==> src/rtl/fx3_packet_reader_if.sv <==
// Handshake and status bundle between the packet reader and the FX3-side sender.
// The master modport is the reader; the slave modport is the sender and status consumer.
interface fx3_packet_reader_if;
  logic        enable;
  logic        dataAvailable;
  logic        fx3isReading;
  logic [15:0] dataIn;
  logic        checkEnable;
  logic        clearErrors;
  logic        readData;
  logic        wordValid;
  logic [15:0] wordOut;
  logic        packetDone;
  logic [15:0] packetCount;
  logic        lengthError;
  logic        timeoutError;
  logic        seqError;

  modport master (
    input  enable, dataAvailable, fx3isReading, dataIn, checkEnable, clearErrors,
    output readData, wordValid, wordOut, packetDone, packetCount,
           lengthError, timeoutError, seqError
  );

  modport slave (
    output enable, dataAvailable, fx3isReading, dataIn, checkEnable, clearErrors,
    input  readData, wordValid, wordOut, packetDone, packetCount,
           lengthError, timeoutError, seqError
  );
endinterface

==> src/rtl/fx3_packet_reader.sv <==
// Stand-in for the FX3 GPIF master: requests packets, captures words, and checks
// packet length and an optional incrementing pattern with sticky error flags.
module fx3_packet_reader #(
  parameter int PACKET_WORDS  = 8192,
  parameter int START_TIMEOUT = 64,
  parameter int GAP_CYCLES    = 4
) (
  input logic                  inclk,
  input logic                  nReset,
  fx3_packet_reader_if.master  bus
);

  typedef enum logic [1:0] {IDLE, REQUEST, RECEIVE, GAP} stateT;

  localparam int TIMER_MAX = (START_TIMEOUT > GAP_CYCLES) ? START_TIMEOUT : GAP_CYCLES;
  localparam int TW        = $clog2(TIMER_MAX) + 1;

  stateT          state;
  stateT          nextState;
  logic [TW-1:0]  timer;
  logic [16:0]    wordCnt;
  logic [15:0]    expected;
  logic           seqValid;
  logic           startTimeout;
  logic           packetEnd;
  logic           wordTaken;
  logic           seqCheck;
  logic           seqMiss;
  logic           lengthBad;

  always_comb begin
    nextState    = state;
    startTimeout = 1'b0;
    packetEnd    = 1'b0;
    wordTaken    = 1'b0;
    case (state)
      IDLE: begin
        if (bus.enable && bus.dataAvailable) nextState = REQUEST;
      end
      REQUEST: begin
        if (bus.fx3isReading) begin
          nextState = RECEIVE;
          wordTaken = 1'b1;
        end else if (timer == TW'(START_TIMEOUT - 1)) begin
          nextState    = GAP;
          startTimeout = 1'b1;
        end
      end
      RECEIVE: begin
        if (bus.fx3isReading) begin
          wordTaken = 1'b1;
        end else begin
          nextState = GAP;
          packetEnd = 1'b1;
        end
      end
      GAP: begin
        if (timer == TW'(GAP_CYCLES - 1)) nextState = IDLE;
      end
      default: nextState = IDLE;
    endcase
  end

  // Words outside REQUEST/RECEIVE never reach wordTaken, so they are neither counted nor checked.
  assign seqCheck  = wordTaken && bus.checkEnable;
  assign seqMiss   = seqCheck && seqValid && (bus.dataIn != expected);
  assign lengthBad = packetEnd && (wordCnt != 17'(PACKET_WORDS));

  // readData follows the next state so it is a clean register output matching REQUEST/RECEIVE.
  always_ff @(posedge inclk or negedge nReset) begin
    if (!nReset) begin
      state        <= IDLE;
      timer        <= '0;
      bus.readData <= 1'b0;
    end else begin
      state        <= nextState;
      timer        <= (nextState != state) ? '0 : timer + TW'(1);
      bus.readData <= (nextState == REQUEST) || (nextState == RECEIVE);
    end
  end

  always_ff @(posedge inclk or negedge nReset) begin
    if (!nReset) begin
      wordCnt         <= '0;
      bus.packetDone  <= 1'b0;
      bus.packetCount <= '0;
      bus.wordOut     <= '0;
      bus.wordValid   <= 1'b0;
    end else begin
      bus.wordOut    <= bus.dataIn;
      bus.wordValid  <= bus.fx3isReading;
      bus.packetDone <= packetEnd;
      if (packetEnd) bus.packetCount <= bus.packetCount + 16'd1;
      if (wordTaken && (state == REQUEST)) begin
        wordCnt <= 17'd1;
      end else if (wordTaken && (wordCnt != 17'h1FFFF)) begin
        wordCnt <= wordCnt + 17'd1;
      end
    end
  end

  // A fresh error event outranks a simultaneous clearErrors pulse.
  always_ff @(posedge inclk or negedge nReset) begin
    if (!nReset) begin
      bus.lengthError  <= 1'b0;
      bus.timeoutError <= 1'b0;
      bus.seqError     <= 1'b0;
      seqValid         <= 1'b0;
      expected         <= '0;
    end else begin
      if (lengthBad)             bus.lengthError <= 1'b1;
      else if (bus.clearErrors)  bus.lengthError <= 1'b0;
      if (startTimeout)          bus.timeoutError <= 1'b1;
      else if (bus.clearErrors)  bus.timeoutError <= 1'b0;
      if (seqMiss)               bus.seqError <= 1'b1;
      else if (bus.clearErrors)  bus.seqError <= 1'b0;
      if (seqCheck) begin
        seqValid <= 1'b1;
        expected <= bus.dataIn + 16'd1;
      end else if (bus.clearErrors) begin
        seqValid <= 1'b0;
      end
    end
  end

endmodule

==> src/flat_wrapper.sv <==
// flat-port wrapper written by rule: the top's interface ports become plain ports
module fx3_packet_reader_flat 
#(
  parameter int PACKET_WORDS  = 8192,
  parameter int START_TIMEOUT = 64,
  parameter int GAP_CYCLES    = 4
)
  (inclk, nReset, bus_enable, bus_dataAvailable, bus_fx3isReading, bus_dataIn, bus_checkEnable, bus_clearErrors, bus_readData, bus_wordValid, bus_wordOut, bus_packetDone, bus_packetCount, bus_lengthError, bus_timeoutError, bus_seqError);
  fx3_packet_reader_if bus_i ();
  input logic inclk;
  input logic nReset;
  input wire logic [$bits(bus_i.enable)-1:0] bus_enable;
  input wire logic [$bits(bus_i.dataAvailable)-1:0] bus_dataAvailable;
  input wire logic [$bits(bus_i.fx3isReading)-1:0] bus_fx3isReading;
  input wire logic [$bits(bus_i.dataIn)-1:0] bus_dataIn;
  input wire logic [$bits(bus_i.checkEnable)-1:0] bus_checkEnable;
  input wire logic [$bits(bus_i.clearErrors)-1:0] bus_clearErrors;
  output wire logic [$bits(bus_i.readData)-1:0] bus_readData;
  output wire logic [$bits(bus_i.wordValid)-1:0] bus_wordValid;
  output wire logic [$bits(bus_i.wordOut)-1:0] bus_wordOut;
  output wire logic [$bits(bus_i.packetDone)-1:0] bus_packetDone;
  output wire logic [$bits(bus_i.packetCount)-1:0] bus_packetCount;
  output wire logic [$bits(bus_i.lengthError)-1:0] bus_lengthError;
  output wire logic [$bits(bus_i.timeoutError)-1:0] bus_timeoutError;
  output wire logic [$bits(bus_i.seqError)-1:0] bus_seqError;
  assign bus_i.enable = bus_enable;
  assign bus_i.dataAvailable = bus_dataAvailable;
  assign bus_i.fx3isReading = bus_fx3isReading;
  assign bus_i.dataIn = bus_dataIn;
  assign bus_i.checkEnable = bus_checkEnable;
  assign bus_i.clearErrors = bus_clearErrors;
  assign bus_readData = bus_i.readData;
  assign bus_wordValid = bus_i.wordValid;
  assign bus_wordOut = bus_i.wordOut;
  assign bus_packetDone = bus_i.packetDone;
  assign bus_packetCount = bus_i.packetCount;
  assign bus_lengthError = bus_i.lengthError;
  assign bus_timeoutError = bus_i.timeoutError;
  assign bus_seqError = bus_i.seqError;
  fx3_packet_reader #(.PACKET_WORDS(PACKET_WORDS), .START_TIMEOUT(START_TIMEOUT), .GAP_CYCLES(GAP_CYCLES)) u_core (.inclk(inclk), .nReset(nReset), .bus(bus_i));
endmodule
==> config.mk <==
export PLATFORM = asap7
export DESIGN_NAME = fx3_packet_reader_flat
export DESIGN_NICKNAME = d
export VERILOG_FILES = /design/src/rtl/fx3_packet_reader_if.sv /design/src/rtl/fx3_packet_reader.sv /design/src/flat_wrapper.sv
export SDC_FILE = /design/constraint.sdc
export NUM_CORES = 1
export LEC_CHECK = 0
export BUFFER_PORTS_ARGS = -buffer_cell BUFx2_ASAP7_75t_R
export CAP_MARGIN = 5
export CORE_ASPECT_RATIO = 1.2
export CORE_MARGIN = 1
export CORE_UTILIZATION = 58
export CORNER = BC
export DETAILED_ROUTE_END_ITERATION = 12
export PLACE_DENSITY_LB_ADDON = 0.08
export SYNTH_ARGS = -nofsm -noshare
export SYNTH_HDL_FRONTEND = slang
export SYNTH_SLANG_ARGS = --single-unit
==> constraint.sdc <==
# times in ps, capacitances in fF
create_clock -name inclk -period 307 [get_ports inclk]
set_input_delay 61.4 -clock inclk [delete_from_list [all_inputs] [get_ports inclk]]
set_output_delay 61.4 -clock inclk [all_outputs]
set_load 3 [all_outputs]
==> metrics, run 1 <==
total negative slack=0 ps; setup ws final=50.9 ps; capturing element type of the critical path=register; Crit path required time=roughly 340 ps; Comb power frac=roughly two fifths; hold_sp=bus_dataIn[15]; Peak supply drop=5590 µV; post-route cell area=69.5 µm²; Slew @ Worst Pin=about 130 ps; Inserted Clock Buffers=9; Max Fanout on Critical Path=18; vias in the first global route=roughly 3500; dpl cell area=68.1 µm²; first-pass GRT wire length=between 1500 and 2000 µm; Synthesis Warnings=1; Final Critical Period=between 200 and 300 ps; num ports=between 60 and 70; Chip Height=13.0 µm; WP buf/inv=0; Mapped Area=between 50 and 60 µm²; CTS Sinks=between 80 and 90; register-to-register setup slack=51 ps; min-delay worst type=input port to register; # nets final=between 500 and 600; Total Routing Usage GR=8.33%; Pre-antenna DRT Iters=3; Post-CTS Setup Inserts=0; Rel. slew slack=between 60% and 70%; post-detailed-route DRC marker count=0; full die area=between 100 and 150 µm²; Post-Synthesis Cells=~350; max frequency=3.90 GHz; Min-Delay Endpoint=u_core.bus.wordOut[15]; vias per std cell=around 6.3; switching share of total power=36.1%; Layout Skew=2.72 ps; unrepaired setup endpoints after global routing=false; H-tree levels=3; register share of total power=between 40% and 50%; DP HPWL=694 µm; I/O Buffers=60; Lkg Pwr=33.5 nW; CTS max path bufs=2; Pint=905 µW; Chip Width=around 11 µm; clock tree from TritonCTS=done; #FFs+latches synth=81; Pwr Total=1.42 mW; GRT overflow=0; Crit-path slowest cell=DFFASRHQNx1; status=finished, final reports clean; worst-skew pair later-pin latency=47 ps; dpl ws=between 50 and 60 ps; slowest stage delay, CP=around 58 ps; Avg Cell Area, Syn=around 0.16 µm²; Core ar.=~98 µm²; Placed Instances=570; Synth area leaders=DFFASRHQNx1 (53%), XOR2x2 (8.3%), XNOR2x2 (4.4%), OAI21x1 (3.8%), INVx1 (3.5%); net load switching power=roughly 510 µW; startpoint types=register; Routed wire per std cell=approximately 1.6 µm; Clock power frac=about 16%; Hold Path Stages=1; antenna cells=0; Hold Slack=~15 ps; DRT M2 WL=about 330 µm; Netlist cell types=27; area grow syn2layout=19.7%; final hold vios=0; period utilization=between 80% and 90%; RR Startpoint=u_core.wordCnt[0]; count of pins over their slew limit=0; WP data arrival=slightly below 300 ps; post-route ant nets=0; Setup Viol. Count Final=0; total of max-cap violations=0; clk slew on worst S/H paths=18 ps; share of the synthesized area in the top cell type=between 50% and 60%; Final Core Density=a little under three quarters; register area share after synthesis=between 50 and 60%; cell count of the worst reg-to-reg path=5; row count=40; Post-Layout Cell Count=~600; layout cell share with drive strength beyond 1=about a third; R2R Path End=u_core.wordCnt[0]; CP top delay family=simple AND/OR/NAND/NOR gates; largest net degree at the start of global routing=39; routed wl M3=~470 µm; Pwr Density=between 20000 and 25000 nW/µm²; Starting Density=roughly three fifths; cells along the critical path=OR5x1 -> OR4x1 -> OAI21x1 -> XNOR2x2 -> NAND2x1; initial DRC count=~140; vias=approximately 3700; Root Buffer=BUFx4; Setup CP Type=register to register; placer congestion estimate=between 0.5 and 0.6; final wirelength=926 µm; leading area contributor after synthesis=DFFASRHQNx1; hold_buf cts=0; Resize count post-CTS=0; WL M4=84 µm
[power by group through the flow]
stage               clock network (mW)  logic (mW)  registers, mW
finish                           0.225       0.565          0.627
global route                     0.239       0.589          0.636
CTS                              0.227       0.566          0.627
detailed placement                   0       0.563          0.636
global placement                     0       0.559          0.633
floorplan                            0       0.485          0.616
[registers in the layout, indices dropped and copies added (netlist names), 2 cells and up]
| signal | cells |
|---|---|
| u_core.bus.packetCount | 16 |
| u_core.expected | 16 |
| u_core.state | 2 |
| u_core.wordCnt | 17 |
| u_core.bus.wordOut | 16 |
| u_core.timer | 7 |
[cell families after synthesis]
group	share of synthesized area, %
xor gates and xnor gates	12.7
and+or+nand+nor	18.3
other	0.0753
DFF	52.9
AOI/OAI and AO/OA	11.7
buffers and inverters	4.42
[placed cells by master, fill, tap and decap left out, types with 9 or more instances in the layout]
| cell | Yosys | routed |
|---|---|---|
| DFFASRHQNx1 | 81 | 81 |
| TIEHIx1 | 1 | 81 |
| BUFx2 | 5 | 61 |
| INVx1 | 47 | 47 |
| XOR2x2 | 30 | 30 |
| NAND2x1 | 22 | 22 |
| OAI21x1 | 19 | 19 |
| XNOR2x2 | 16 | 16 |
| OA21x2 | 16 | 16 |
| OR3x1 | 13 | 13 |
| AND3x1 | 13 | 13 |
| AND2x2 | 11 | 11 |
| OA211x2 | 10 | 10 |
| OR2x2 | 9 | 9 |
| AND4x1 | 9 | 9 |
| AOI21x1 | 9 | 9 |
| BUFx4 | 0 | 9 |
[layout make-up]
| cell class | instances | area, µm² |
|---|---|---|
| Inverter | 47 | 2.06 |
| Clock inverter | 3 | 0.219 |
| Multi-Input combinational cell | 217 | 24.7 |
| Clock buffer | 11 | 1.17 |
| Tie cell | 81 | 3.54 |
| Tap cell | 80 | 2.33 |
| Timing Repair Buffer | 64 | 4.72 |
| Fill cell | 500 | 28.5 |
| Sequential cell | 81 | 30.7 |
[per-layer routing]
metal	vias to the layer above	part of all wire (%)	global-route usage [%]
M1	1394	-	-
M2	2055	36	18.3
M3	197	50	16.9
M4	40	9.1	2.21
M5	0	4.3	3.64
M6	0	0	0
M7	-	0	0
[worst register-to-register path, stage delays in order, from the launching register on]
cell	delay, ps
DFFASRHQNx1	58
OR5x1	47
OR4x1	38
OAI21x1	54
XNOR2x2	40
NAND2x1	8
[synth_stat cells]
cell	count
AND2x2	11
AND3x1	13
AND4x1	9
AND4x2	1
AND5x1	6
AO21x1	3
AOI21x1	9
BUFx2	5
BUFx6f	1
DFFASRHQNx1	81
INVx1	47
NAND2x1	22
NAND3x1	1
NOR2x1	8
OA211x2	10
OA21x2	16
OAI21x1	19
OAI22x1	3
OR2x2	9
OR2x4	2
OR3x1	13
OR3x4	3
OR4x1	6
OR5x1	7
TIEHIx1	1
XNOR2x2	16
XOR2x2	30
[worst max-delay path by stage]
stage                            from                  end  depth (start not counted)
detailed placement      bus_dataIn[0]  u_core.expected[15]                          6
CTS                 u_core.wordCnt[0]    u_core.wordCnt[0]                          5
finish              u_core.wordCnt[0]    u_core.wordCnt[0]                          5
global route        u_core.wordCnt[0]    u_core.wordCnt[0]                          5
floorplan               bus_dataIn[4]  u_core.expected[15]                          5
global placement        bus_dataIn[0]  u_core.expected[15]                          6
(Power assumes the default switching activity.)
==> run 2, diff against run 1 <==
--- a/config.mk
+++ b/config.mk
@@ -9,7 +9,7 @@
 export CAP_MARGIN = 5
 export CORE_ASPECT_RATIO = 1.2
 export CORE_MARGIN = 1
-export CORE_UTILIZATION = 58
+export CORE_UTILIZATION = 52
 export CORNER = BC
 export DETAILED_ROUTE_END_ITERATION = 12
 export PLACE_DENSITY_LB_ADDON = 0.08
==> constraint.sdc (replaced) <==
# times in ps, capacitances in fF
create_clock -name inclk -period 210 [get_ports inclk]
set_input_delay 42 -clock inclk [delete_from_list [all_inputs] [get_ports inclk]]
set_output_delay 42 -clock inclk [all_outputs]
set_load 3 [all_outputs]
==> run 2 against run 1 <==
Sequential cell count unchanged. Clock power increased by 62%. Worst setup slack got worse by 45 ps. Via count increased by 4.2%. Register-to-register slack got worse by 45 ps. Clock skew increased by 0.49 ps. Critical path depth unchanged. Hold slack got worse by 10 ps. Power increased by 56%. Cell count increased by 8.9%. Utilization decreased by 2.9 points. Non-clock buffer count increased by 47. Largest cell class unchanged.
==> metrics, run 2 (synthesis gave the netlist of run 1 again) <==
status=finished, final reports clean; R2R Path End=u_core.wordCnt[11]; Resize count post-CTS=0 (unchanged); Hold Path Stages=2 (+1); Core ar.=109 µm² (+11%); RR Startpoint=u_core.wordCnt[4]; antenna cells=0 (unchanged); vias=3842 (+4.2%); CTS max path bufs=2 (unchanged); capturing element type of the critical path=register; post-route cell area=74.2 µm² (+6.8%); Max Fanout on Critical Path=3 (-15); period utilization=97.1% (+14 points); Root Buffer=BUFx4; GRT overflow=0 (unchanged); I/O Buffers=60 (unchanged); WP buf/inv=0 (unchanged); cell count of the worst reg-to-reg path=5 (unchanged); clk slew on worst S/H paths=18 ps (about the same); cells along the critical path=OR5x1 -> OR3x4 -> OR4x1 -> XOR2x2 -> AND2x2; full die area=158 µm² (+9.6%); Inserted Clock Buffers=9 (unchanged); area grow syn2layout=27.8%; Rel. slew slack=69.6% (+8.8 points); Lkg Pwr=38.6 nW (+15%); initial DRC count=74 (-47%); Hold Slack=4.88 ps (-10.5 ps); max frequency=4.90 GHz (+26%); Slew @ Worst Pin=97.3 ps (-28.3 ps); Crit-path slowest cell=DFFASRHQNx1; register share of total power=39.3% (-4.9 points); hold_sp=bus_clearErrors; vias per std cell=6.04 (-4.3%); CTS Sinks=81 (unchanged); count of pins over their slew limit=0 (unchanged); switching share of total power=34.9% (-1.3 points); total of max-cap violations=0 (unchanged); register-to-register setup slack=6 ps (-45 ps); Chip Width=11.6 µm (+4.6%); H-tree levels=3 (unchanged); Final Critical Period=204 ps (-52.1 ps); post-detailed-route DRC marker count=0 (unchanged); Routed wire per std cell=1.59 µm (+0.35%); Top reg by flops=u_core.wordCnt; Comb power frac=44.1% (+4.2 points); final wirelength=1010 µm (+9.3%); unrepaired setup endpoints after global routing=false; Layout Skew=3.20 ps (+0.486 ps); num ports=61 (unchanged); placer congestion estimate=0.539 (+3.7%); Pwr Total=2.20 mW (+56%); Total Routing Usage GR=8.32% (-0.012 points); net load switching power=769 µW (+50%); DP HPWL=772 µm (+11%); post-route ant nets=0 (unchanged); row count=42 (+5.0%); max FFs per register=17 (unchanged); Peak supply drop=9880 µV (+77%); Chip Height=13.6 µm (+4.7%); most frequent cells in the layout=DFFASRHQNx1 (81), TIEHIx1 (81), BUFx2 (70), INVx1 (47), BUFx3 (40); Setup Viol. Count Final=0 (unchanged); Crit path required time=244 ps (-98 ps); startpoint types=register; largest net degree at the start of global routing=31 (-21%); Pwr Density=29700 nW/µm² (+46%); final hold vios=0 (unchanged); Setup CP Type=register to register; first-pass GRT wire length=1710 µm (+8.2%); slowest stage delay, CP=45 ps (-13 ps); worst-skew pair later-pin latency=48 ps (about the same); min-delay worst type=input port to register; fill cell count=608 (+22%); WP data arrival=238 ps (-53 ps); # nets final=571 (+9.0%); clock tree from TritonCTS=done; Clock power frac=16.5% (+0.6 points); CP top delay family=simple AND/OR/NAND/NOR gates; Starting Density=53.3% (-6.0 points); dpl cell area=71.9 µm² (+5.6%); Min-Delay Endpoint=u_core.bus.seqError; Pre-antenna DRT Iters=3 (unchanged); Pint=1.44 mW (+59%); layout cell share with drive strength beyond 1=40.9% (+6.0 points); vias in the first global route=3753 (+6.7%)
==> run 2: routing by layer <==
layer / wire length, µm / vias to the layer above / share of wire, % / GRT usage, %
M7: 0 / - / 0 / 0
M6: 0 / 0 / 0 / 0
M5: 36 / 0 / 3.6 / 2.91
M4: 80 / 44 / 7.9 / 2.87
M3: 532 / 177 / 53 / 17.6
M2: 363 / 2132 / 36 / 17.3
M1: - / 1489 / - / -
==> run 2: per-stage QoR <==
step	utilization (%)	setup WS [ps]	instances	setup TNS (ps)
after floorplan	-	-18.0	432	-139
after global placement	66.0	-0.394	612	-0.394
after detailed placement	66.0	-2.75	612	-2.75
after CTS	68.1	2.46	636	0
after global routing	68.1	1.56	636	0
final	68.1	6.03	636	0
==> run 2: area by class of cell <==
| class | count | area, µm² | area share [%] |
|---|---|---|---|
| Sequential cell | 81 | 30.7 | 41.4 |
| Tap cell | 84 | 2.45 | 3.30 |
| Clock inverter | 2 | 0.146 | 0.197 |
| Clock buffer | 13 | 1.47 | 1.98 |
| Tie cell | 81 | 3.54 | 4.78 |
| Inverter | 47 | 2.06 | 2.77 |
| Multi-Input combinational cell | 217 | 24.9 | 33.6 |
| Timing Repair Buffer | 111 | 8.89 | 12.0 |
==> run 2: power by group through the flow <==
stage	Clock, mW	Sequential, mW	Combinational, mW
after detailed placement	0	0.887	0.958
after CTS	0.369	0.868	0.977
final	0.365	0.867	0.973
after global routing	0.387	0.878	1.01
after global placement	0	0.883	0.951
after floorplan	0	0.900	0.709
==> run 2: how the worst max path moves through the flow <==
| stage | depth (start not counted) | to | from | slack (ps) |
|---|---|---|---|---|
| final | 5 | u_core.wordCnt[11] | u_core.wordCnt[4] | 6 |
| after global routing | 5 | u_core.wordCnt[11] | u_core.wordCnt[4] | 2 |
| after CTS | 5 | u_core.wordCnt[11] | u_core.wordCnt[4] | 2 |
| after floorplan | 6 | u_core.wordCnt[6] | u_core.wordCnt[0] | -18 |
| after global placement | 5 | u_core.wordCnt[11] | u_core.wordCnt[1] | -0.4 |
| after detailed placement | 5 | u_core.wordCnt[11] | u_core.wordCnt[1] | -3 |
==> run 2: worst register-to-register path, stage by stage (launching register included) <==
cell,delay (ps)
DFFASRHQNx1,45
OR5x1,39
OR3x4,35
OR4x1,31
XOR2x2,27
AND2x2,14
==> run 2: repair_timing <==
item / in CTS / in global routing
pin swaps: 0 / 1
hold buffers: 8 / 0
endpoints found under the hold margin: 8 / 0
setup buffers: 1 / 0
endpoints found under the setup margin: 2 / 1
cloned: 0 / 0
==> run 3, diff against run 2 <==
--- a/config.mk
+++ b/config.mk
@@ -9,9 +9,11 @@
 export CAP_MARGIN = 5
 export CORE_ASPECT_RATIO = 1.2
 export CORE_MARGIN = 1
-export CORE_UTILIZATION = 52
+export CORE_UTILIZATION = 54
 export CORNER = BC
+export CTS_BUF_LIST = BUFx8_ASAP7_75t_R
 export DETAILED_ROUTE_END_ITERATION = 12
+export GPL_ROUTABILITY_DRIVEN = 0
 export PLACE_DENSITY_LB_ADDON = 0.08
 export SYNTH_ARGS = -nofsm -noshare
 export SYNTH_HDL_FRONTEND = slang
==> run 3 against run 2 <==
Clock-buffer cell count is 4 lower. Non-clock buffer count is 9 lower. Sequential power hardly changed. Final area is 0.35% lower. Sequential cell count stayed put. Critical path type unchanged. Largest cell class unchanged. Highest routed layer unchanged.
==> metrics, run 3 (synthesis gave the netlist of run 1 again) <==
Slew @ Worst Pin=98.5 ps (+1.16 ps); register share of total power=38.5% (-0.8 points); Rel. slew slack=69.2% (-0.36 points); area grow syn2layout=27.3%; register-to-register setup slack=5 ps (about the same); Chip Height=13.4 µm (-1.6%); full die area=153 µm² (-3.1%); Pwr Total=2.26 mW (+2.4%); Peak supply drop=9100 µV (-7.9%); Routed wire per std cell=1.60 µm (+0.29%); largest net degree at the start of global routing=31 (unchanged); total of max-cap violations=0 (unchanged); Resize count post-CTS=0 (unchanged); Layout Skew=2.74 ps (-0.462 ps); clock tree from TritonCTS=done; capturing element type of the critical path=register; Final Critical Period=205 ps (+0.949 ps); GRT overflow=0 (unchanged); critical path capture point=u_core.wordCnt[11]; Inserted Clock Buffers=9 (unchanged); worst-skew pair later-pin latency=41 ps (-6 ps); Top reg by flops=u_core.wordCnt; Core ar.=104 µm² (-4.6%); max FFs per register=17 (unchanged); vias in the first global route=3675 (-2.1%); Crit. Startpoint=u_core.wordCnt[0]; RR Startpoint=u_core.wordCnt[0]; period utilization=97.6% (+0.45 points); Pint=1.47 mW (+2.4%); Starting Density=55.8% (+2.6 points); switching share of total power=34.9% (about the same); layout cell share with drive strength beyond 1=39.9% (-1.1 points); clk slew on worst S/H paths=13 ps (-4 ps); antenna cells=0 (unchanged); unrepaired setup endpoints after global routing=false; Setup CP Type=register to register; H-tree levels=3 (unchanged); startpoint types=register; Pre-antenna DRT Iters=3 (unchanged); min-delay worst type=input port to register; final hold vios=0 (unchanged); # nets final=562 (-1.6%); row count=41 (-2.4%); Pwr Density=30500 nW/µm² (+2.8%); max frequency=4.88 GHz (-0.46%); Chip Width=11.5 µm (-1.5%); R2R Path End=u_core.wordCnt[11]; net load switching power=787 µW (+2.4%); total negative slack=0 ps (unchanged); count of pins over their slew limit=0 (unchanged); most frequent cells in the layout=DFFASRHQNx1 (81), TIEHIx1 (81), BUFx2 (60), INVx1 (48), BUFx3 (38); Clock power frac=18.4% (+1.9 points); Hold Path Stages=1 (-1); Root Buffer=BUFx8; cell count of the worst reg-to-reg path=5 (unchanged); first-pass GRT wire length=1680 µm (-1.6%); CTS Sinks=81 (unchanged); I/O Buffers=60 (unchanged); Crit path required time=237 ps (-7 ps); status=finished, final reports clean; Setup Viol. Count Final=0 (unchanged); initial DRC count=57 (-23%); DP HPWL=777 µm (+0.62%); vias per std cell=6.21 (+2.8%); final wirelength=999 µm (-1.3%); WP data arrival=232 ps (-6 ps); Lkg Pwr=38.5 nW (about the same); num ports=61 (unchanged); post-route ant nets=0 (unchanged); vias=3886 (+1.1%); CTS max path bufs=2 (unchanged); Max Fanout on Critical Path=3 (unchanged); Total Routing Usage GR=8.37% (+0.049 points); post-detailed-route DRC marker count=0 (unchanged); Comb power frac=43.0% (-1.1 points)
-- run 3: what timing repair did --
action                     in CTS  in global routing
setup buffers                   0                  1
hold buffers                    0                  0
setup endpoints to repair       0                  1
-- run 3: power by group through the flow --
stage	clock network, mW	registers, mW	logic (mW)
2_1_floorplan	0	0.900	0.709
3_3_place_gp	0	0.878	0.954
3_5_place_dp	0	0.882	0.965
4_1_cts	0.418	0.870	0.970
5_1_grt	0.435	0.882	1.01
6_report	0.416	0.869	0.972
-- run 3: critical path, cell delays in order, from the launching register on --
cell         delay [ps]
DFFASRHQNx1          43
OR5x1                40
OR3x4                35
OR4x1                31
XOR2x2               27
AND2x2               14
-- run 3: metrics by stage --
stage / area, µm² / setup WS [ps] / utilization [%] / std cells / hold slack (ps)
2_1_floorplan: 61.7 / -18.0 / - / 432 / 25.1
3_3_place_gp: 71.8 / -10.0 / 69.0 / 609 / 38.5
3_5_place_dp: 71.8 / -9.77 / 69.0 / 609 / 39.0
4_1_cts: 73.8 / 2.84 / 71.0 / 625 / 1.05
5_1_grt: 73.9 / 1.51 / 71.1 / 626 / 0.420
6_report: 73.9 / 5.08 / 71.1 / 626 / 1.76
-- run 3: final cells by class --
type,count,area [µm²]
clock buffer,9,1.57
multi-input combinational,217,24.9
fill,532,30.1
timing repair buffer,102,8.28
inverter,47,2.06
tap,82,2.39
clock inverter,7,0.452
sequential,81,30.7
tie,81,3.54
-- run 3: worst min path at each step --
| stage | end | start | slack (ps) |
|---|---|---|---|
| floorplan | u_core.bus.lengthError | nReset | 25 |
| global placement | u_core.seqValid | u_core.seqValid | 39 |
| detailed placement | u_core.bus.timeoutError | u_core.bus.timeoutError | 39 |
| CTS | u_core.bus.wordValid | bus_fx3isReading | 1 |
| global route | u_core.bus.wordValid | bus_fx3isReading | 0.4 |
| finish | u_core.bus.wordValid | bus_fx3isReading | 2 |
-- run 3: layer usage --
| layer | track usage (%) | up-vias | wire, µm |
|---|---|---|---|
| M6 | 0 | 0 | 0 |
| M7 | 0 | - | 0 |
| M4 | 2.40 | 44 | 75 |
| M3 | 17.4 | 201 | 520 |
| M2 | 18.2 | 2169 | 361 |
| M5 | 3.12 | 0 | 42 |
| M1 | - | 1472 | - |
